This run uses the IHP SG13G2 PDK with a modified .lib file. The gates' delay, capacitance and power values were changed, so the results differ from those of the original IHP SG13G2. The other PDK files (.lef, .gds, wire RC) are unchanged.

[config.mk]
export PLATFORM = ihp-sg13g2
export DESIGN_NAME = lsu_arbiter
export DESIGN_NICKNAME = d
export VERILOG_FILES = /design/src/rtl/arb_pkg.sv /design/src/rtl/arb_rr_pick.sv /design/src/rtl/lsu_arbiter.sv
export SDC_FILE = /design/constraint.sdc
export NUM_CORES = 1
export LEC_CHECK = 0
export BUFFER_PORTS_ARGS = -buffer_cell sg13g2_buf_2
export CAP_MARGIN = 40
export CORE_AREA = 18 18 134 252
export DETAILED_ROUTE_END_ITERATION = 16
export DIE_AREA = 0 0 152 270
export LIB_FILES = /design/modified/sg13g2_stdcell_typ_1p20V_25C.lib
export PLACE_DENSITY = 0.83
export SLEW_MARGIN = 20
export SYNTH_ARGS = -nofsm -noshare
export SYNTH_HDL_FRONTEND = slang
export SYNTH_HIERARCHICAL = 1
export SYNTH_SLANG_ARGS = --single-unit
[constraint.sdc]
create_clock -name i_clk -period 4.9 [get_ports i_clk]
set_clock_uncertainty 0.1 [all_clocks]
set_input_delay 0.49 -clock i_clk [delete_from_list [all_inputs] [get_ports i_clk]]
set_output_delay 0.49 -clock i_clk [all_outputs]
set_load 0.01 [all_outputs]
[src/rtl/arb_pkg.sv]
// Shared types for the LSU port arbiter and its round-robin picker.
package arb_pkg;

   typedef enum logic [1:0] {
      IDLE   = 2'd0,
      ACCESS = 2'd1,
      RESP   = 2'd2
   } arb_state_t;

   typedef logic owner_t;

   localparam owner_t OWNER_M0 = 1'b0;
   localparam owner_t OWNER_M1 = 1'b1;

   localparam int TIMEOUT_CYCLES_DEF = 16;

endpackage

[src/rtl/arb_rr_pick.sv]
// Combinational two-way round-robin picker; on a tie the requester that did
// not win last time is chosen.
module arb_rr_pick
   import arb_pkg::*;
(
   input  logic [1:0] req,
   input  owner_t     last_owner,
   output logic       grant_valid,
   output owner_t     grant_idx
);

   always_comb begin
      grant_valid = |req;
      grant_idx   = OWNER_M0;
      case (req)
         2'b01:   grant_idx = OWNER_M0;
         2'b10:   grant_idx = OWNER_M1;
         2'b11:   grant_idx = ~last_owner;
         default: grant_idx = OWNER_M0;
      endcase
   end

endmodule

[src/rtl/lsu_arbiter.sv]
// Two-master arbiter sharing the single LSU/data-memory port between the core
// (m0) and the debug/loader port (m1). ARB_TIMEOUT_EN adds an ACCESS-state abort.
//
// Handshakes: a requester holds req/wren/addr/wdata stable until its one-cycle
// gnt pulse; o_mem_req stays high with a stable command until the i_mem_ack
// cycle; o_mX_rvalid is a one-cycle completion pulse qualifying rdata and err.
module lsu_arbiter
   import arb_pkg::*;
#(
   parameter int AW             = 32,
   parameter int DW             = 32,
   parameter int TIMEOUT_CYCLES = TIMEOUT_CYCLES_DEF
) (
   input  logic          i_clk,
   input  logic          i_rst,

   input  logic          i_m0_req,
   input  logic          i_m0_wren,
   input  logic [AW-1:0] i_m0_addr,
   input  logic [DW-1:0] i_m0_wdata,
   output logic          o_m0_gnt,
   output logic          o_m0_rvalid,
   output logic [DW-1:0] o_m0_rdata,
   output logic          o_m0_err,

   input  logic          i_m1_req,
   input  logic          i_m1_wren,
   input  logic [AW-1:0] i_m1_addr,
   input  logic [DW-1:0] i_m1_wdata,
   output logic          o_m1_gnt,
   output logic          o_m1_rvalid,
   output logic [DW-1:0] o_m1_rdata,
   output logic          o_m1_err,

   output logic          o_mem_req,
   output logic          o_mem_wren,
   output logic [AW-1:0] o_mem_addr,
   output logic [DW-1:0] o_mem_wdata,
   input  logic          i_mem_ack,
   input  logic [DW-1:0] i_mem_rdata,

   output logic          o_owner,
   output logic          o_busy,
   output logic [1:0]    o_state
);

   arb_state_t    state;
   owner_t        owner;
   owner_t        last_owner;
   owner_t        pick_idx;
   logic          pick_valid;

   logic          cmd_wren;
   logic [AW-1:0] cmd_addr;
   logic [DW-1:0] cmd_wdata;
   logic          win_wren;
   logic [AW-1:0] win_addr;
   logic [DW-1:0] win_wdata;

   logic          mem_req;
   logic          m0_gnt;
   logic          m1_gnt;
   logic          m0_rvalid;
   logic          m1_rvalid;
   logic [DW-1:0] m0_rdata;
   logic [DW-1:0] m1_rdata;

   logic          done;
   logic          done_err;
   logic [DW-1:0] done_data;

   arb_rr_pick u_pick (
      .req         ({i_m1_req, i_m0_req}),
      .last_owner  (last_owner),
      .grant_valid (pick_valid),
      .grant_idx   (pick_idx)
   );

   assign win_wren  = (pick_idx == OWNER_M1) ? i_m1_wren  : i_m0_wren;
   assign win_addr  = (pick_idx == OWNER_M1) ? i_m1_addr  : i_m0_addr;
   assign win_wdata = (pick_idx == OWNER_M1) ? i_m1_wdata : i_m0_wdata;

`ifdef ARB_TIMEOUT_EN
   localparam logic [7:0] TMO_LIMIT = 8'(TIMEOUT_CYCLES - 1);

   logic [7:0] tmo_cnt;
   logic       m0_err;
   logic       m1_err;

   // tmo_cnt counts ACCESS cycles already spent without ack; expiry fires on
   // the TIMEOUT_CYCLES-th such cycle, and an ack in that cycle still wins.
   always_comb begin
      done     = 1'b0;
      done_err = 1'b0;
      if (state == ACCESS) begin
         if (i_mem_ack) begin
            done = 1'b1;
         end else if (tmo_cnt == TMO_LIMIT) begin
            done     = 1'b1;
            done_err = 1'b1;
         end
      end
   end

   always_ff @(posedge i_clk or posedge i_rst) begin
      if (i_rst) begin
         tmo_cnt <= 8'd0;
         m0_err  <= 1'b0;
         m1_err  <= 1'b0;
      end else begin
         m0_err <= 1'b0;
         m1_err <= 1'b0;
         if (state != ACCESS) begin
            tmo_cnt <= 8'd0;
         end else if (!done) begin
            tmo_cnt <= tmo_cnt + 8'd1;
         end
         if (done && done_err) begin
            if (owner == OWNER_M0) m0_err <= 1'b1;
            else                   m1_err <= 1'b1;
         end
      end
   end

   assign o_m0_err = m0_err;
   assign o_m1_err = m1_err;
`else
   localparam int unused_timeout = TIMEOUT_CYCLES;

   always_comb begin
      done     = (state == ACCESS) && i_mem_ack;
      done_err = 1'b0;
   end

   assign o_m0_err = 1'b0;
   assign o_m1_err = 1'b0;
`endif

   // Stores and aborted accesses return zero rather than whatever is on the bus.
   assign done_data = (done_err || cmd_wren) ? '0 : i_mem_rdata;

   always_ff @(posedge i_clk or posedge i_rst) begin
      if (i_rst) begin
         state      <= IDLE;
         owner      <= OWNER_M0;
         last_owner <= OWNER_M1;
         cmd_wren   <= 1'b0;
         cmd_addr   <= '0;
         cmd_wdata  <= '0;
         mem_req    <= 1'b0;
         m0_gnt     <= 1'b0;
         m1_gnt     <= 1'b0;
         m0_rvalid  <= 1'b0;
         m1_rvalid  <= 1'b0;
         m0_rdata   <= '0;
         m1_rdata   <= '0;
      end else begin
         m0_gnt    <= 1'b0;
         m1_gnt    <= 1'b0;
         m0_rvalid <= 1'b0;
         m1_rvalid <= 1'b0;
         case (state)
            IDLE: begin
               if (pick_valid) begin
                  owner      <= pick_idx;
                  last_owner <= pick_idx;
                  cmd_wren   <= win_wren;
                  cmd_addr   <= win_addr;
                  cmd_wdata  <= win_wdata;
                  mem_req    <= 1'b1;
                  m0_gnt     <= (pick_idx == OWNER_M0);
                  m1_gnt     <= (pick_idx == OWNER_M1);
                  state      <= ACCESS;
               end
            end
            ACCESS: begin
               if (done) begin
                  mem_req <= 1'b0;
                  state   <= RESP;
                  if (owner == OWNER_M0) begin
                     m0_rvalid <= 1'b1;
                     m0_rdata  <= done_data;
                  end else begin
                     m1_rvalid <= 1'b1;
                     m1_rdata  <= done_data;
                  end
               end
            end
            RESP: begin
               state <= IDLE;
            end
            default: begin
               state <= IDLE;
            end
         endcase
      end
   end

   assign o_m0_gnt    = m0_gnt;
   assign o_m1_gnt    = m1_gnt;
   assign o_m0_rvalid = m0_rvalid;
   assign o_m1_rvalid = m1_rvalid;
   assign o_m0_rdata  = m0_rdata;
   assign o_m1_rdata  = m1_rdata;

   assign o_mem_req   = mem_req;
   assign o_mem_wren  = cmd_wren;
   assign o_mem_addr  = cmd_addr;
   assign o_mem_wdata = cmd_wdata;

   assign o_owner     = owner;
   assign o_busy      = (state != IDLE);
   assign o_state     = state;

endmodule

[ihp-sg13g2_excerpts/config.mk]
# Some lines of ihp-sg13g2/config.mk
# The design's config.mk overrides what is set with ?=.
export DONT_USE_CELLS += \
sg13g2_lgcp_1 \
sg13g2_sighold \
sg13g2_slgcp_1 \
sg13g2_dfrbp_2
export CORE_MARGIN ?= 17.5
export PLACE_DENSITY ?= 0.65
export MIN_ROUTING_LAYER    ?= Metal2
export MAX_ROUTING_LAYER    ?= Metal5
[ihp-sg13g2_excerpts/tech.lef]
# Some lines of ihp-sg13g2/lef/sg13g2_tech.lef
LAYER Metal1
  TYPE ROUTING ;
  DIRECTION HORIZONTAL ;
  PITCH 0.42 ;
  WIDTH 0.16 ;
END Metal1
LAYER Metal2
  TYPE ROUTING ;
  DIRECTION VERTICAL ;
  PITCH 0.48 ;
  WIDTH 0.20 ;
END Metal2
LAYER Metal3
  TYPE ROUTING ;
  DIRECTION HORIZONTAL ;
  PITCH 0.42 ;
  WIDTH 0.20 ;
END Metal3
LAYER Metal4
  TYPE ROUTING ;
  DIRECTION VERTICAL ;
  PITCH 0.48 ;
  WIDTH 0.20 ;
END Metal4
LAYER Metal5
  TYPE ROUTING ;
  DIRECTION HORIZONTAL ;
  PITCH 0.42 ;
  WIDTH 0.20 ;
END Metal5
# Some lines of ihp-sg13g2/lef/sg13g2_stdcell.lef
SITE CoreSite
  CLASS CORE ;
  SIZE 0.48 BY 3.78 ;
END CoreSite
[ihp-sg13g2_excerpts/setRC.tcl]
# Some lines of ihp-sg13g2/setRC.tcl
# kohm/um and pF/um, for estimates until the routed wires are extracted.
set_layer_rc -layer Metal2 -resistance 2.53519E-03 -capacitance 1.69121E-04
set_layer_rc -layer Metal3 -resistance 1.54329E-03 -capacitance 1.82832E-04
set_layer_rc -layer Metal4 -resistance 6.31424E-04 -capacitance 1.66454E-04
set_layer_rc -layer Metal5 -resistance 6.84051E-04 -capacitance 8.57431E-05
set_wire_rc -signal -resistance 2.07259E-03 -capacitance 1.73072E-04
set_wire_rc -clock -resistance 2.48603E-03 -capacitance 1.44812E-04
[ihp-sg13g2_excerpts/modified/cells.lib]
/* modified .lib: these are not the original PDK's values */
/* An excerpt, not the whole library; the values are the modified ones that the flow read. Cells:
   for some kinds of gate, the type with the most instances after synthesis (run 1). Some cells of
   the worst setup path after synthesis (run 1) are included. Delay tables are given for some arcs
   of that path, cut to the rows and columns near its slews and loads. Of an arc's conditions, only
   those that set its delay on the path are kept. Further tables are examples, with their first few
   index points only. Other cells, attributes and tables are omitted. */
/* /design/modified/sg13g2_stdcell_typ_1p20V_25C.lib (modified) */
library (sg13g2_stdcell_typ_1p20V_25C) {
  delay_model : table_lookup;
  capacitive_load_unit (1,pf);
  leakage_power_unit : "1pW";
  time_unit : "1ns";
  voltage_unit : "1V";
  nom_voltage : 1.2;
  power_lut_template (POWER_7x7ds1) {
    variable_1 : input_transition_time;
    variable_2 : total_output_net_capacitance;
  }
  lu_table_template (TIMING_DELAY_7x7ds1) {
    variable_1 : input_net_transition;
    variable_2 : total_output_net_capacitance;
  }
  power_lut_template (passive_POWER_7x1ds1) {
    variable_1 : input_transition_time;
  }
  cell (sg13g2_a21oi_1) {
    area : 9.072;
    cell_leakage_power : 74.41;
    pin (Y) {
      direction : "output";
      function : "!((A1*A2)+B1)";
      max_capacitance : 0.3;
      timing () {
        related_pin : "B1";
        timing_sense : negative_unate;
        timing_type : combinational;
        when : "(A1 * !A2)";
        cell_rise (TIMING_DELAY_7x7ds1) {
          index_1 ("0.0186, 0.0966");
          index_2 ("0.001, 0.0234");
          values ( \
            "0.0473494, 0.190334", \
            "0.0764774, 0.228037" \
          );
        }
      }
    }
    pin (A1) {
      direction : "input";
      capacitance : 0.00334545;
      rise_capacitance : 0.00331437;
      fall_capacitance : 0.00337653;
    }
    pin (A2) {
      direction : "input";
      capacitance : 0.00338493;
      rise_capacitance : 0.00343636;
      fall_capacitance : 0.00333351;
    }
    pin (B1) {
      direction : "input";
      capacitance : 0.0031949;
      rise_capacitance : 0.00327317;
      fall_capacitance : 0.00311665;
    }
  }
  cell (sg13g2_and3_1) {
    area : 12.7008;
    cell_leakage_power : 99.7302;
    pin (X) {
      direction : "output";
      function : "(A*B*C)";
      max_capacitance : 0.3;
      timing () {
        related_pin : "A";
        timing_sense : positive_unate;
        timing_type : combinational;
        cell_rise (TIMING_DELAY_7x7ds1) {
          index_1 ("0.0186, 0.0966, 0.174");
          index_2 ("0.001, 0.0234, 0.039");
          values ( \
            "0.0755163, 0.139027, 0.175956", \
            "0.102228, 0.166167, 0.203338", \
            "0.121673, 0.186902, 0.224091" \
          );
        }
      }
    }
    pin (A) {
      direction : "input";
      capacitance : 0.0019525;
      rise_capacitance : 0.00194702;
      fall_capacitance : 0.00195798;
    }
    pin (B) {
      direction : "input";
      capacitance : 0.0019361;
      rise_capacitance : 0.00196853;
      fall_capacitance : 0.00190366;
    }
    pin (C) {
      direction : "input";
      capacitance : 0.00194231;
      rise_capacitance : 0.00198399;
      fall_capacitance : 0.00190063;
    }
  }
  cell (sg13g2_buf_2) {
    area : 9.072;
    cell_leakage_power : 192.438;
    pin (X) {
      direction : "output";
      function : "A";
      max_capacitance : 0.6;
      timing () {
        related_pin : "A";
        timing_sense : positive_unate;
        timing_type : combinational;
        cell_rise (TIMING_DELAY_7x7ds1) {
          index_1 ("0.0186, 0.0966, 0.174");
          index_2 ("0.001, 0.0468, 0.078, 0.1296");
          values ( \
            "0.0465367, 0.104748, 0.141073, 0.200792", \
            "0.077612, 0.13672, 0.173005, 0.232683", \
            "0.0977184, 0.158056, 0.194397, 0.254148" \
          );
        }
      }
    }
    pin (A) {
      direction : "input";
      capacitance : 0.00288119;
      rise_capacitance : 0.0029293;
      fall_capacitance : 0.00283307;
    }
  }
  cell (sg13g2_dfrbpq_1) {
    area : 48.9888;
    cell_leakage_power : 515.621;
    pin (Q) {
      direction : "output";
      function : "IQ";
      max_capacitance : 0.3;
      timing () {
        related_pin : "CLK";
        timing_sense : non_unate;
        timing_type : rising_edge;
        cell_rise (TIMING_DELAY_7x7ds1) {
          index_1 ("0.0186, 0.0966, 0.174");
          index_2 ("0.001, 0.0234, 0.039");
          values ( \
            "0.192264, 0.272514, 0.325793", \
            "0.238476, 0.319433, 0.372855", \
            "0.270049, 0.350857, 0.404265" \
          );
        }
      }
    }
    pin (CLK) {
      direction : "input";
      capacitance : 0.00213265;
      rise_capacitance : 0.0022864;
      fall_capacitance : 0.00195328;
      internal_power () {
        rise_power (passive_POWER_7x1ds1) {
          index_1 ("0.0186, 0.0966");
          values ( \
            "0.010384, 0.0100209" \
          );
        }
      }
    }
    pin (D) {
      direction : "input";
      capacitance : 0.00109311;
      rise_capacitance : 0.00108534;
      fall_capacitance : 0.00110088;
    }
    pin (RESET_B) {
      direction : "input";
      capacitance : 0.00391673;
      rise_capacitance : 0.00392437;
      fall_capacitance : 0.00391035;
    }
    ff (IQ,IQN) {
      clear : "RESET_B'";
      clocked_on : "CLK";
      next_state : "D";
    }
  }
  cell (sg13g2_inv_1) {
    area : 5.4432;
    cell_leakage_power : 85.0543;
    pin (Y) {
      direction : "output";
      function : "!(A)";
      max_capacitance : 0.3;
      timing () {
        related_pin : "A";
        timing_sense : negative_unate;
        timing_type : combinational;
        cell_fall (TIMING_DELAY_7x7ds1) {
          index_1 ("0.0186, 0.0966, 0.174");
          index_2 ("0.001, 0.0234, 0.039");
          values ( \
            "0.020878, 0.0757556, 0.111938", \
            "0.0416684, 0.123743, 0.163256", \
            "0.0529271, 0.15949, 0.205981" \
          );
        }
      }
    }
    pin (A) {
      direction : "input";
      capacitance : 0.0030395;
      rise_capacitance : 0.00309435;
      fall_capacitance : 0.00298465;
    }
  }
  cell (sg13g2_mux2_1) {
    area : 18.144;
    cell_leakage_power : 305.46;
    pin (X) {
      direction : "output";
      function : "(!S*A0)+(S*A1)";
      max_capacitance : 0.3;
      timing () {
        related_pin : "A0";
        timing_sense : positive_unate;
        timing_type : combinational;
        cell_fall (TIMING_DELAY_7x7ds1) {
          index_1 ("0.0186, 0.0966, 0.174");
          index_2 ("0.001, 0.0234, 0.039");
          values ( \
            "0.0767765, 0.135577, 0.165183", \
            "0.101739, 0.1614, 0.191155", \
            "0.12065, 0.182103, 0.212092" \
          );
        }
      }
      timing () {
        related_pin : "S";
        timing_sense : negative_unate;
        timing_type : combinational;
        when : "(A0 * !A1)";
        cell_fall (TIMING_DELAY_7x7ds1) {
          index_1 ("0.0186, 0.0966");
          index_2 ("0.001, 0.0234, 0.039");
          values ( \
            "0.1095, 0.1617, 0.190241", \
            "0.135874, 0.188018, 0.216654" \
          );
        }
      }
      internal_power () {
        related_pin : "S";
        rise_power (POWER_7x7ds1) {
          index_1 ("0.0186, 0.0966");
          index_2 ("0.001, 0.0234");
          values ( \
            "0.0109829, 0.0114434", \
            "0.0108724, 0.0113095" \
          );
        }
      }
    }
    pin (A0) {
      direction : "input";
      capacitance : 0.00258591;
      rise_capacitance : 0.0026254;
      fall_capacitance : 0.00254641;
    }
    pin (A1) {
      direction : "input";
      capacitance : 0.00268269;
      rise_capacitance : 0.00272202;
      fall_capacitance : 0.00264336;
    }
    pin (S) {
      direction : "input";
      capacitance : 0.00469679;
      rise_capacitance : 0.00473983;
      fall_capacitance : 0.00465375;
    }
  }
  cell (sg13g2_nand2b_1) {
    area : 9.072;
    cell_leakage_power : 109.325;
    pin (Y) {
      direction : "output";
      function : "!(!A_N*B)";
      max_capacitance : 0.3;
      timing () {
        related_pin : "A_N";
        timing_sense : positive_unate;
        timing_type : combinational;
        cell_rise (TIMING_DELAY_7x7ds1) {
          index_1 ("0.0186, 0.0966, 0.174");
          index_2 ("0.001, 0.0234, 0.039");
          values ( \
            "0.0666751, 0.150481, 0.206188", \
            "0.109365, 0.193901, 0.249847", \
            "0.136288, 0.221597, 0.277455" \
          );
        }
      }
    }
    pin (A_N) {
      direction : "input";
      capacitance : 0.00192827;
      rise_capacitance : 0.00195401;
      fall_capacitance : 0.00190254;
    }
    pin (B) {
      direction : "input";
      capacitance : 0.00260182;
      rise_capacitance : 0.00270359;
      fall_capacitance : 0.00250005;
    }
  }
  cell (sg13g2_nor2b_1) {
    area : 9.072;
    cell_leakage_power : 149.797;
    pin (Y) {
      direction : "output";
      function : "!(A+!B_N)";
      max_capacitance : 0.3;
      timing () {
        related_pin : "A";
        timing_sense : negative_unate;
        timing_type : combinational;
        cell_rise (TIMING_DELAY_7x7ds1) {
          index_1 ("0.0186, 0.0966");
          index_2 ("0.001, 0.0234, 0.039");
          values ( \
            "0.0243722, 0.115981, 0.178197", \
            "0.0401953, 0.140318, 0.202614" \
          );
        }
      }
      internal_power () {
        related_pin : "B_N";
        rise_power (POWER_7x7ds1) {
          index_1 ("0.0186, 0.0966, 0.174");
          index_2 ("0.001, 0.0234, 0.039");
          values ( \
            "0.00379828, 0.00394388, 0.00393349", \
            "0.00371155, 0.00389792, 0.00397948", \
            "0.00368252, 0.0038537, 0.00385964" \
          );
        }
      }
    }
    pin (A) {
      direction : "input";
      capacitance : 0.00289425;
      rise_capacitance : 0.00296741;
      fall_capacitance : 0.00282108;
    }
    pin (B_N) {
      direction : "input";
      capacitance : 0.00224327;
      rise_capacitance : 0.00227317;
      fall_capacitance : 0.00221338;
    }
  }
  cell (sg13g2_o21ai_1) {
    area : 9.072;
    cell_leakage_power : 132.972;
    pin (Y) {
      direction : "output";
      function : "!((A1+A2)*B1)";
      max_capacitance : 0.3;
      timing () {
        related_pin : "A1";
        timing_sense : negative_unate;
        timing_type : combinational;
        cell_rise (TIMING_DELAY_7x7ds1) {
          index_1 ("0.0186, 0.0966, 0.174");
          index_2 ("0.001, 0.0234");
          values ( \
            "0.0581521, 0.194555", \
            "0.082953, 0.222748", \
            "0.0990791, 0.246876" \
          );
        }
      }
    }
    pin (A1) {
      direction : "input";
      capacitance : 0.00252866;
      rise_capacitance : 0.00259813;
      fall_capacitance : 0.00245919;
    }
    pin (A2) {
      direction : "input";
      capacitance : 0.00250545;
      rise_capacitance : 0.00264566;
      fall_capacitance : 0.00236525;
    }
    pin (B1) {
      direction : "input";
      capacitance : 0.00240722;
      rise_capacitance : 0.00247472;
      fall_capacitance : 0.00233973;
    }
  }
  cell (sg13g2_or2_1) {
    area : 9.072;
    cell_leakage_power : 135.576;
    pin (X) {
      direction : "output";
      function : "(A+B)";
      max_capacitance : 0.3;
      timing () {
        related_pin : "A";
        timing_sense : positive_unate;
        timing_type : combinational;
        cell_rise (TIMING_DELAY_7x7ds1) {
          index_1 ("0.0186, 0.0966, 0.174");
          index_2 ("0.001, 0.0234, 0.039");
          values ( \
            "0.064258, 0.139469, 0.188982", \
            "0.106625, 0.182432, 0.232006", \
            "0.133947, 0.210745, 0.260272" \
          );
        }
      }
    }
    pin (A) {
      direction : "input";
      capacitance : 0.00224656;
      rise_capacitance : 0.00223796;
      fall_capacitance : 0.00225515;
    }
    pin (B) {
      direction : "input";
      capacitance : 0.00209038;
      rise_capacitance : 0.00213755;
      fall_capacitance : 0.0020432;
    }
  }
  cell (sg13g2_tielo) {
    area : 7.2576;
    cell_leakage_power : 72.31;
    pin (L_LO) {
      direction : "output";
      function : "0";
    }
  }
}
# results with the modified .lib
Cells and area after synthesis (run 1), for the excerpt's cell types
{"cell": "mux2_1", "count": 171, "area_um2": 3102.6}
{"cell": "dfrbpq_1", "count": 138, "area_um2": 6760.5}
{"cell": "nor2b_1", "count": 32, "area_um2": 290.3}
{"cell": "buf_2", "count": 10, "area_um2": 90.7}
{"cell": "inv_1", "count": 8, "area_um2": 43.5}
{"cell": "a21oi_1", "count": 2, "area_um2": 18.1}
{"cell": "nand2b_1", "count": 2, "area_um2": 18.1}
{"cell": "and3_1", "count": 1, "area_um2": 12.7}
{"cell": "o21ai_1", "count": 1, "area_um2": 9.1}
{"cell": "or2_1", "count": 1, "area_um2": 9.1}
{"cell": "tielo", "count": 1, "area_um2": 7.3}
{"cell": "types not in the excerpt (10)", "count": 51, "area_um2": 972.5}
{"cell": "total", "count": 418, "area_um2": 11334.6}

Cell delays on the worst setup path before layout (run 1)
No wires, ideal clock.
{"block": "synth_path_start", "path_kind": "input -> register", "input_arrival_ns": 0.4900}
{"cell": "inv_1", "pins": "A -> Y", "edges": "rise -> fall", "input_slew_ns": 0.0000, "fanout": 1, "output_load_pF": 0.0031, "cell_delay_ns": 0.0205}
{"cell": "a21oi_1", "pins": "B1 -> Y", "edges": "fall -> rise", "input_slew_ns": 0.0136, "fanout": 1, "output_load_pF": 0.0029, "cell_delay_ns": 0.0578}
{"cell": "buf_2", "pins": "A -> X", "edges": "rise -> rise", "input_slew_ns": 0.0554, "fanout": 4, "output_load_pF": 0.0118, "cell_delay_ns": 0.0750}
{"cell": "buf_4", "pins": "A -> X", "edges": "rise -> rise", "input_slew_ns": 0.0310, "fanout": 10, "output_load_pF": 0.0403, "cell_delay_ns": 0.0910}
{"cell": "buf_2", "pins": "A -> X", "edges": "rise -> rise", "input_slew_ns": 0.0471, "fanout": 10, "output_load_pF": 0.0474, "cell_delay_ns": 0.1171}
{"cell": "mux2_1", "pins": "S -> X", "edges": "rise -> fall", "input_slew_ns": 0.0875, "fanout": 1, "output_load_pF": 0.0026, "cell_delay_ns": 0.1364}
{"cell": "mux2_1", "pins": "A0 -> X", "edges": "fall -> fall", "input_slew_ns": 0.0265, "fanout": 1, "output_load_pF": 0.0011, "cell_delay_ns": 0.0796}
{"block": "synth_capture", "t_arrival_ns": 1.0674, "required_time_ns": 4.6533, "slack_ns": 3.5858}

# results with the modified .lib
==> results of run 1 <==
==> registers in the layout, indices dropped and copies added (netlist names) <==
signal and count:
o_m0_rdata 32, o_m1_rdata 32, o_mem_addr 32, o_mem_wdata 32, o_state 2, last_owner 1, o_m0_gnt 1, o_m0_rvalid 1
o_m1_gnt 1, o_m1_rvalid 1, o_mem_req 1, o_mem_wren 1, o_owner 1
==> worst max-delay path, cell delays in order (launching register included) <==
cell      delay [ns]
dfrbpq_1        0.22
inv_1           0.05
a21oi_1         0.17
buf_1           0.21
buf_1           0.20
buf_1           0.19
buf_1           0.16
buf_1           0.19
mux2_1          0.16
mux2_1          0.09
==> power breakdown <==
| group | total [mW] | switching [mW] | internal, mW |
|---|---|---|---|
| Sequential | 2.31 | 0.187 | 2.13 |
| Clock | 1.69 | 0.398 | 1.29 |
| Combinational | 1.56 | 0.595 | 0.967 |
==> final cells by class <==
| cell class | instances | area (um2) |
|---|---|---|
| timing repair buffer | 358 | 3150 |
| fill | 1323 | 11100 |
| clock buffer | 59 | 1580 |
| sequential | 138 | 6760 |
| multi-input combinational | 241 | 4000 |
| inverter | 8 | 43.5 |
| tie | 2 | 14.5 |
==> metal layers <==
layer | wire length, um | up-vias
Metal1 | - | 2340
Metal2 | 13100 | 2149
Metal3 | 14400 | 70
Metal4 | 610 | 3
Metal5 | 33 | -
==> cells in the mapped netlist (3+ instances only) <==
| cell | instances | share of area [%] |
|---|---|---|
| mux2_1 | 171 | 27 |
| buf_4 | 3 | 0.38 |
| buf_16 | 6 | 2.4 |
| nor2b_1 | 32 | 2.6 |
| nor2_1 | 3 | 0.19 |
| dfrbpq_1 | 138 | 60 |
| inv_1 | 8 | 0.38 |
| mux2_2 | 24 | 4.2 |
| buf_2 | 10 | 0.80 |
| buf_1 | 9 | 0.58 |
==> worst paths after layout <==
path / from / endpoint / cells past startpoint
max: last_owner / o_mem_wdata[27] / 9
min: o_mem_wdata[12] / o_mem_wdata[12] / 1
max reg2reg: last_owner / o_mem_wdata[27] / 9
min reg2reg: o_mem_wdata[12] / o_mem_wdata[12] / 1
max in group asynchronous: i_rst / o_m0_rdata[13] / 9
min in group asynchronous: i_rst / o_m0_rdata[29] / 2
==> kinds of logic (layout without fill, tap and decap cells) <==
| group | after synthesis | count (layout) | share of synthesized area, % |
|---|---|---|---|
| mux | 195 | 195 | 31.6 |
| simple gates | 42 | 42 | 3.38 |
| buf+inv | 38 | 425 | 4.96 |
| other cells | 1 | 2 | 0.0640 |
| compound gates | 4 | 4 | 0.352 |
| flops | 138 | 138 | 59.6 |
==> per-stage QoR <==
stage | instance area, um2 | hold WS (ns) | setup slack, ns | instances
finish | 15500 | 0.236 | 3.03 | 806
global route | 15500 | 0.228 | 2.97 | 806
CTS | 15500 | 0.241 | 3.01 | 806
detailed placement | 14000 | 0.233 | 2.72 | 747
global placement | 14000 | 0.231 | 2.78 | 747
floorplan | 11300 | 0.244 | 2.06 | 419
==> layout by cell type (no fill, tap or decap) <==
cell | synthesis | layout
mux2_1 | 171 | 171
or2_1 | 1 | 1
o21ai_1 | 1 | 1
buf_16 | 6 | 16
nand2_1 | 1 | 1
buf_1 | 9 | 64
dfrbpq_1 | 138 | 138
buf_2 | 10 | 304
and3_1 | 1 | 1
a21oi_1 | 2 | 2
nor2_2 | 1 | 1
inv_1 | 8 | 8
nor2b_1 | 32 | 32
buf_8 | 2 | 33
mux2_2 | 24 | 24
nand3b_1 | 1 | 1
a21o_1 | 1 | 1
tielo | 1 | 2
nand2b_1 | 2 | 2
nor2_1 | 3 | 3
==> metrics.md, run 1 <==
| Metric | Value |
|---|---|
| Antenna Cells | 0 |
| Leakage | 1010 nW |
| Worst-path clk slew | 0.02 ns |
| Metal4 usage | 0.0780% |
| Cells after Synth | 418 |
| WL/cell | 34.9 um |
| Synth cell types | 21 |
| Iteration-0 DRC Markers | about 170 |
| Final hold vios | 0 |
| Final setup fails | 0 |
| Area grow syn2layout | 37.2% |
| H-tree levels | 5 |
| Tapcell count | 0 |
| Row count | about 60 |
| Setup TNS | 0 ns |
| Initial antenna violation count | 0 |
| Arrival @ worst endpoint | 1.93 ns |
| Fmax | 534 MHz |
| Post-cts resize count | 0 |
| Crit Path Class | reg2reg |
| Largest net degree at the start of global routing | 17 |
| Metal2 GRT Util | a little over a fifth |
| Register area share after synthesis | 59.6% |
| Number of global-route vias before repair | about 5000 |
| Die area | just over 0.04 mm2 |
| FF+latch count, synth | 138 |
| Pins over their fanout limit | 1 |
| Worst vdd ir | between 3 and 4 mV |
| Die Span Y | around 270 um |
| Mapped cell area | ~0.011 mm2 |
| Vias per cell | 5.66 |
| Avg Cell Area, Syn | 27.1 um2 |
| Core Footprint | 0.0267 mm2 |
| Share of post-route cells with drive strength above 1 | between 40% and 50% |
| Port-buffer cells | 304 |
| Global placement routability congestion | 0.644 |
| Crit path max fanout | 8 |
| Clk buf depth | 3 |
| Crit start category | register |
| Via count | 4562 |
| Pwr Density | ~360 mW/mm2 |
| Gr ovfl total | 0 |
| Final period utilization | approximately two fifths |
| Fin util | 58.3% |
| Synth warn | 4 |
| DRC Markers | 0 |
| Worst setup EP type | register |
| Final WL | 28.1 mm |
| Fin crit period | 1.87 ns |
| Worst EP required | 4.96 ns |
| TritonCTS clock tree | done |
| Hold Crit Class | reg2reg |
| Top_reg_cell synth | dfrbpq_1 |
| R2r setup slk | 3.03 ns |
| RSZ-0062 raised after global routing | no |
| Number of max-cap violations | 0 |
| TritonRoute pass-1 iters | 4 |
| Hold Buf Count CTS | 0 |
| Fin nets | 965 |
| I/O pin cnt | slightly above 300 |
| Status | finished, violations left |
| Gr busiest metal | Metal2 |
| First-pass GRT wire length | 40.4 mm |
| Post-DP HPWL | 22.2 mm |
| Metal3 Use GR | 16.1% |
| Postcts setup bufs | 0 |
| Later-pin clock latency in the skew report | 0.30 ns |
| Worst slew pin tran | 0.283 ns |
| ANT nets after route | 0 |
| Max-Slew Margin vs Limit | 88.7% |
| Root Driver | buf_8 |
| Number of CTS-inserted buffers | just under 50 |
| # clock sinks | between 100 and 150 |
| Die Wd | about 150 um |
| Failing checks | fanout limit |
| Total power | ~5.6 mW |
| Initial Utilization | 42.5% |
| GRT Overall Usage | 9.12% |
| Max-slew violations | 0 |
(Power assumes the default switching activity.)
==> run 2, diff against run 1 <==
clock period = 1.9 ns   (was 4.9 ns; I/O delays follow)
# results with the modified .lib
==> run 2 against run 1 <==
The run still ends with fanout limit unresolved. Flip-flop and latch count unchanged. Hold slack worse by 0.22 ns. Critical path type unchanged. Clock-buffer cell count unchanged. Clock power rose to 2.6 times the previous value. Cell count up 2.7%. Sequential share of layout area down 0.94 points. Critical path depth down 3. Utilization up 1.3 points.
==> metrics.md, run 2 (synthesis gave the netlist of run 1 again) <==
| Metric | Value |
|---|---|
| Hold Slack | 0.0141 ns (-0.221 ns) |
| Tapcell count | 0 (unchanged) |
| Iteration-0 DRC Markers | 207 (+20%) |
| Port-buffer cells | 304 (unchanged) |
| Crit path max fanout | 8 (unchanged) |
| Fin util | 59.6% (+1.3 points) |
| WL/cell | 35.2 um (+0.95%) |
| I/O pin cnt | 307 (unchanged) |
| Placed Instances | 753 (+0.80%) |
| Placed Area | 0.0141 mm2 (+0.60%) |
| Fin nets | 987 (+2.3%) |
| Max-Slew Margin vs Limit | 86.4% (-2.3 points) |
| Pins over their fanout limit | 1 (unchanged) |
| Via count | 4646 (+1.8%) |
| Layout fillers | 1275 (-3.6%) |
| TritonRoute pass-1 iters | 4 (unchanged) |
| Die Wd | 152 um (unchanged) |
| Global placement routability congestion | 0.645 (about the same) |
| Antenna Cells | 0 (unchanged) |
| Final period utilization | 74.9% (+37 points) |
| Worst-path clk slew | 0.02 ns (about the same) |
| DRC Markers | 0 (unchanged) |
| Vias per cell | 5.61 (-0.86%) |
| Non-filler cells, final | 828 (+2.7%) |
| Worst slew pin tran | 0.341 ns (+0.0580 ns) |
| Setup ws final | 0.476 ns (-2.55 ns) |
| Leakage | 996 nW (-1.1%) |
| Clk buf depth | 3 (unchanged) |
| Post-DP HPWL | 22.1 mm (-0.16%) |
| Area grow syn2layout | 40.2% |
| Final WL | 29.2 mm (+3.7%) |
| Largest net degree at the start of global routing | 17 (unchanged) |
| Row count | 61 (unchanged) |
| Seq pwr share | 41.4% (about the same) |
| Fmax | 702 MHz (+31%) |
| H-tree levels | 5 (unchanged) |
| Crit Path Class | reg2reg |
| Later-pin clock latency in the skew report | 0.30 ns (about the same) |
| Psw | 3.06 mW (+160%) |
| Worst hold start | i_mem_rdata[28] |
| Worst setup EP type | register |
| Gr ovfl total | 0 (unchanged) |
| Pwr Density | 908 mW/mm2 (+150%) |
| Status | finished, violations left |
| Initial antenna violation count | 0 (unchanged) |
| Final hold vios | 0 (unchanged) |
| Clock Power Share | 30.2% (-0.2 points) |
| Commonest cells after routing, fill and taps aside | buf_2, mux2_1, dfrbpq_1 |
| Core Footprint | 0.0267 mm2 (unchanged) |
| Reg2reg start | last_owner |
| Max-slew violations | 0 (unchanged) |
| First-pass GRT wire length | 41.4 mm (+2.6%) |
| GRT Overall Usage | 9.36% (+0.23 points) |
| Hold Crit Class | in2reg |
| Fin crit period | 1.42 ns (-0.448 ns) |
| Number of CTS-inserted buffers | 49 (unchanged) |
| Combinational share of power | 28.4% (+0.3 points) |
| Root Driver | buf_8 |
| Crit start category | register |
| Arrival @ worst endpoint | 1.48 ns (-0.45 ns) |
| Setup TNS | 0 ns (unchanged) |
| Total power | 14.4 mW (+160%) |
| Post-route cell area | 0.0159 mm2 (+2.2%) |
| ANT nets after route | 0 (unchanged) |
| Switching share of power | 21.2% (about the same) |
| Failing checks | fanout limit |
| RSZ-0062 raised after global routing | no |
| Most common cell after layout, fill and taps aside | buf_2 |
| Final setup fails | 0 (unchanged) |
| Initial Utilization | 42.5% (unchanged) |
| TritonCTS clock tree | done |
| Number of global-route vias before repair | 5137 (+2.3%) |
| Internal power | 11.4 mW (+160%) |
| Worst vdd ir | 9.07 mV (+150%) |
| Crit path from | last_owner |
| Die Span Y | 270 um (unchanged) |
| Number of max-cap violations | 0 (unchanged) |
| DP Worst Slack | 0.487 ns (-2.24 ns) |
| Die area | 0.0410 mm2 (unchanged) |
| Worst EP required | 1.96 ns (-3.00 ns) |
| Share of post-route cells with drive strength above 1 | 47.3% (+0.44 points) |
| # clock sinks | 138 (unchanged) |
-- run 2: final cells by class --
class	instances	area (um2)	share of cell area [%]
clock buffers	59	1580	9.92
repair buffers	380	3490	22.0
inverters	8	45.4	0.285
flip-flops and latches	138	6760	42.5
multi-input cells	241	4000	25.2
tie cells	2	14.5	0.0913
-- run 2: final timing paths --
check                           cells after the start  slack [ns]        endpoint
worst min-delay path                                3        0.01  o_m0_rdata[28]
worst max-delay path                                6        0.48  o_mem_wdata[2]
min in group asynchronous                           2        0.13  o_m1_rdata[18]
worst min register to register                      1        0.24  o_m1_rdata[10]
max in group asynchronous                           5        1.07  o_mem_addr[30]
worst max register to register                      6        0.48  o_mem_wdata[2]
-- run 2: metal layers --
metal,wire [um],GRT usage [%],vias up
Metal3,14800,16.6,102
Metal1,-,-,2396
Metal5,25,0,-
Metal4,777,0.356,6
Metal2,13600,21.0,2142
-- run 2: repair_timing --
action,in CTS,in global routing
endpoints found under the hold margin,16,4
setup buffers,0,0
gates resized for setup,0,0
hold buffers,13,3
-- run 2: power by group through the flow --
stage          combinational (mW)  clock [mW]  sequential, mW
2_1_floorplan                2.13           0            6.13
3_3_place_gp                 3.98           0            5.95
3_5_place_dp                 4.02           0            5.97
4_1_cts                      4.08        4.37            5.98
5_1_grt                      4.33        4.55            6.10
6_report                     4.09        4.36            5.98
-- run 2: critical path, stage by stage, from the launching register on --
cell and delay, ns:
dfrbpq_1 0.24, inv_1 0.07, a21oi_1 0.21, buf_1 0.20, buf_1 0.20, mux2_1 0.17, mux2_1 0.09
==> run 3, diff against run 2 <==
ABC_AREA = 1   (was not set)
CORE_AREA = 18 18 142 267   (was 18 18 134 252)
DIE_AREA = 0 0 160 285   (was 0 0 152 270)
PLACE_DENSITY = 0.81   (was 0.83)
clock period = 1.5 ns   (was 1.9 ns; I/O delays follow)
# results with the modified .lib
==> run 3 against run 2 <==
The run still ends with fanout limit unresolved. Combinational power is 56% higher. Register-to-register slack lost 0.42 ns. Global-route usage is 2.8 points higher. Worst setup slack worse by 0.42 ns. Clock power rose by 28%. First-iteration DRC count increased to 2.6 times the previous value. Critical path type unchanged. Critical endpoint is now o_mem_wdata[17].
==> metrics.md, run 3 <==
| Metric | Value |
|---|---|
| Status | finished, violations left |
| Failing checks | fanout limit |
| Core Footprint | 0.0303 mm2 (+14%) |
| ANT nets after route | 0 (unchanged) |
| Worst EP required | 1.56 ns (-0.40 ns) |
| WL/cell | 30.8 um (-13%) |
| Reg2reg start | last_owner |
| Commonest cells after routing, fill and taps aside | buf_2, nor2_1, dlygate4sd3_1 |
| Layout fillers | 1314 (+3.1%) |
| Worst slew pin tran | 0.318 ns (-0.0232 ns) |
| Most common cell after layout, fill and taps aside | buf_2 |
| Combinational share of power | 32.6% (+4.2 points) |
| Largest area contributor in the netlist | dfrbpq_1 |
| Worst-path clk slew | 0.02 ns (about the same) |
| Register area share after synthesis | 52.5% (-7.1 points) |
| Via count | 7777 (+67%) |
| Pwr Density | 997 mW/mm2 (+9.8%) |
| Final hold vios | 0 (unchanged) |
| Multi-input logic area | 0.00480 mm2 (+20%) |
| Worst vdd ir | 30.6 mV (+240%) |
| Final period utilization | 96.5% (+22 points) |
| Area grow syn2layout | 52.9% |
| Crit Path Class | reg2reg |
| Tapcell count | 0 (unchanged) |
| Final setup fails | 0 (unchanged) |
| Switching share of power | 26.8% (+5.6 points) |
| I/O pin cnt | 307 (unchanged) |
| Setup TNS | 0 ns (unchanged) |
| Global placement routability congestion | 0.621 (-3.7%) |
| Clock Power Share | 28.4% (-1.8 points) |
| R2r worst-path depth | 10 (+4) |
| Synth warn | 4 (unchanged) |
| Max-Slew Margin vs Limit | 87.3% (+0.92 points) |
| # clock sinks | 138 (unchanged) |
| CP peak stage delay | 0.32 ns (+0.08 ns) |
| Critical Path Sink | o_mem_wdata[17] |
| Vias per cell | 5.78 (+3.0%) |
| Leakage | 1040 nW (+4.6%) |
| Row count | 65 (+6.6%) |
| Root Driver | buf_8 |
| Cells after Synth | 774 (+85%) |
| Top_reg_cell synth | dfrbpq_1 |
| Arrival @ worst endpoint | 1.51 ns (+0.03 ns) |
| Initial Utilization | 42.5% (about the same) |
| CP Depth | 10 (+4) |
| Fin crit period | 1.45 ns (+0.0240 ns) |
| R2r setup slk | 0.05 ns (-0.42 ns) |
| Iteration-0 DRC Markers | 540 (+160%) |
| Most numerous cell in the Yosys netlist | nor2_1 |
| Worst setup EP type | register |
| Fmax | 691 MHz (-1.7%) |
| Antenna Cells | 0 (unchanged) |
| Pins over their fanout limit | 1 (unchanged) |
| Synth area leaders | dfrbpq_1, nor2_1, mux2_1 |
| Synth cell types | 20 (-4.8%) |
| Hold Slack | 0.0129 ns (-0.00122 ns) |
| Crit path max fanout | 4 (-4) |
| Bufs and invs on worst path | 5 (+2) |
| TritonCTS clock tree | done |
| TritonRoute pass-1 iters | 5 (+1) |
| GRT Overall Usage | 12.1% (+2.8 points) |
| Crit start category | register |
| Fin nets | 1504 (+52%) |
| Number of CTS-inserted buffers | 49 (unchanged) |
| Hold Crit Class | in2reg |
| Internal power | 14.4 mW (+26%) |
| Max-slew violations | 0 (unchanged) |
| Die Wd | 160 um (+5.3%) |
| Post-DP HPWL | 26.6 mm (+20%) |
| Crit-path leading delay family | buffers and inverters |
| Slowest CP cell | dlygate4sd3_1 |
| Share of Yosys cell area claimed by the top area cell type | 52.5% (-7.1 points) |
| Reg area | 0.00676 mm2 (unchanged) |
| Later-pin clock latency in the skew report | 0.31 ns (about the same) |
| Crit path from | last_owner |
| Reg2reg end | o_mem_wdata[17] |
| Initial antenna violation count | 0 (unchanged) |
| Commonest cells in the netlist | nor2_1, dfrbpq_1, nor2b_1 |
| Seq pwr share | 39.0% (-2.4 points) |
| Final WL | 41.5 mm (+42%) |
| Fin util | 65.0% (+5.4 points) |
| Largest net degree at the start of global routing | 17 (unchanged) |
| Port-buffer cells | 304 (unchanged) |
| Die area | 0.0456 mm2 (+11%) |
| Clk buf depth | 3 (unchanged) |
| DRC Markers | 0 (unchanged) |
| Share of post-route cells with drive strength above 1 | 28.2% (-19 points) |
| First-pass GRT wire length | 61.4 mm (+48%) |
| H-tree levels | 5 (unchanged) |
| Avg Cell Area, Syn | 16.6 um2 (-39%) |
| Mapped cell area | 0.0129 mm2 (+14%) |
| Psw | 5.27 mW (+72%) |
| Critical Path, Cell by Cell | inv_1, inv_2, nor2b_2, nor2b_2, buf_1, buf_1, mux2_1, dlygate4sd3_1, nor2_1, nor2_1 |
| Die Span Y | 285 um (+5.6%) |
| Number of global-route vias before repair | 7910 (+54%) |
| FF+latch count, synth | 138 (unchanged) |
| Number of max-cap violations | 0 (unchanged) |
| Gr ovfl total | 0 (unchanged) |
==> run 3: changes by cell type after synthesis, sizes merged, moves of 28 or more <==
cell,delta
nor2,+264
mux2,-130
nor2b,+68
inv,+68
nor4,+64
buf,+28
==> run 3: how the worst min path moves through the flow <==
stage	start	end	slack, ns	cells after the start
after floorplan	last_owner	last_owner	0.20	2
after global placement	o_mem_wdata[20]	o_mem_wdata[20]	0.21	2
after detailed placement	o_mem_addr[18]	o_mem_addr[18]	0.21	2
after CTS	i_mem_rdata[31]	o_m0_rdata[31]	0.004	4
after global routing	i_mem_rdata[23]	o_m1_rdata[23]	0.004	4
final	i_mem_rdata[20]	o_m0_rdata[20]	0.01	4
==> run 3: worst reg2reg max path, stage by stage (launching register included) <==
cell	delay (ns)
dfrbpq_1	0.22
inv_1	0.05
inv_2	0.03
nor2b_2	0.02
nor2b_2	0.08
buf_1	0.08
buf_1	0.15
mux2_1	0.16
dlygate4sd3_1	0.32
nor2_1	0.06
nor2_1	0.03
==> run 3: layer usage <==
metal | GRT usage, % | up-vias | routed length (um)
Metal5 | 0 | - | 0
Metal4 | 0.745 | 0 | 2530
Metal1 | - | 3688 | -
Metal2 | 31.9 | 3714 | 21100
Metal3 | 17.7 | 375 | 17800
==> run 3: area by class of cell <==
type | instances | share of cell area [%]
sequential | 138 | 34.3
timing repair buffer | 569 | 30.9
multi-input combinational | 501 | 24.4
clock buffer | 59 | 8.01
inverter | 76 | 2.27
tie | 2 | 0.0737
==> run 3: what timing repair did <==
| action | CTS | global route |
|---|---|---|
| endpoints found under the hold margin | 99 | 0 |
| setup buffers | 0 | 2 |
| resized for setup | 0 | 3 |
| setup endpoints to repair | 0 | 27 |
| hold buffers | 150 | 0 |
==> run 3: per-stage QoR <==
stage / power (mW) / setup slack (ns) / instance area [um2] / instances
after CTS: 19.3 / 0.0330 / 19700 / 1344
after global routing: 20.5 / -0.000697 / 19700 / 1345
after detailed placement: 13.2 / 0.271 / 15600 / 1135
after floorplan: 10.8 / 0.494 / 12900 / 775
final: 19.6 / 0.0523 / 19700 / 1345
after global placement: 13.0 / 0.359 / 15600 / 1133
==> run 3: cells by family after synthesis <==
family | synth area share [%]
buffers and inverters | 10.1
other | 0.0564
DFF | 52.5
and+or+nand+nor | 28.0
muxes | 9.16
AOI/OAI and AO/OA | 0.141
==> run 3: power groups by stage <==
stage / Sequential [mW] / Combinational (mW) / Clock (mW)
floorplan: 7.80 / 3.02 / 0
global placement: 7.58 / 5.46 / 0
detailed placement: 7.60 / 5.60 / 0
CTS: 7.61 / 6.12 / 5.58
global route: 7.80 / 6.95 / 5.79
finish: 7.66 / 6.40 / 5.56
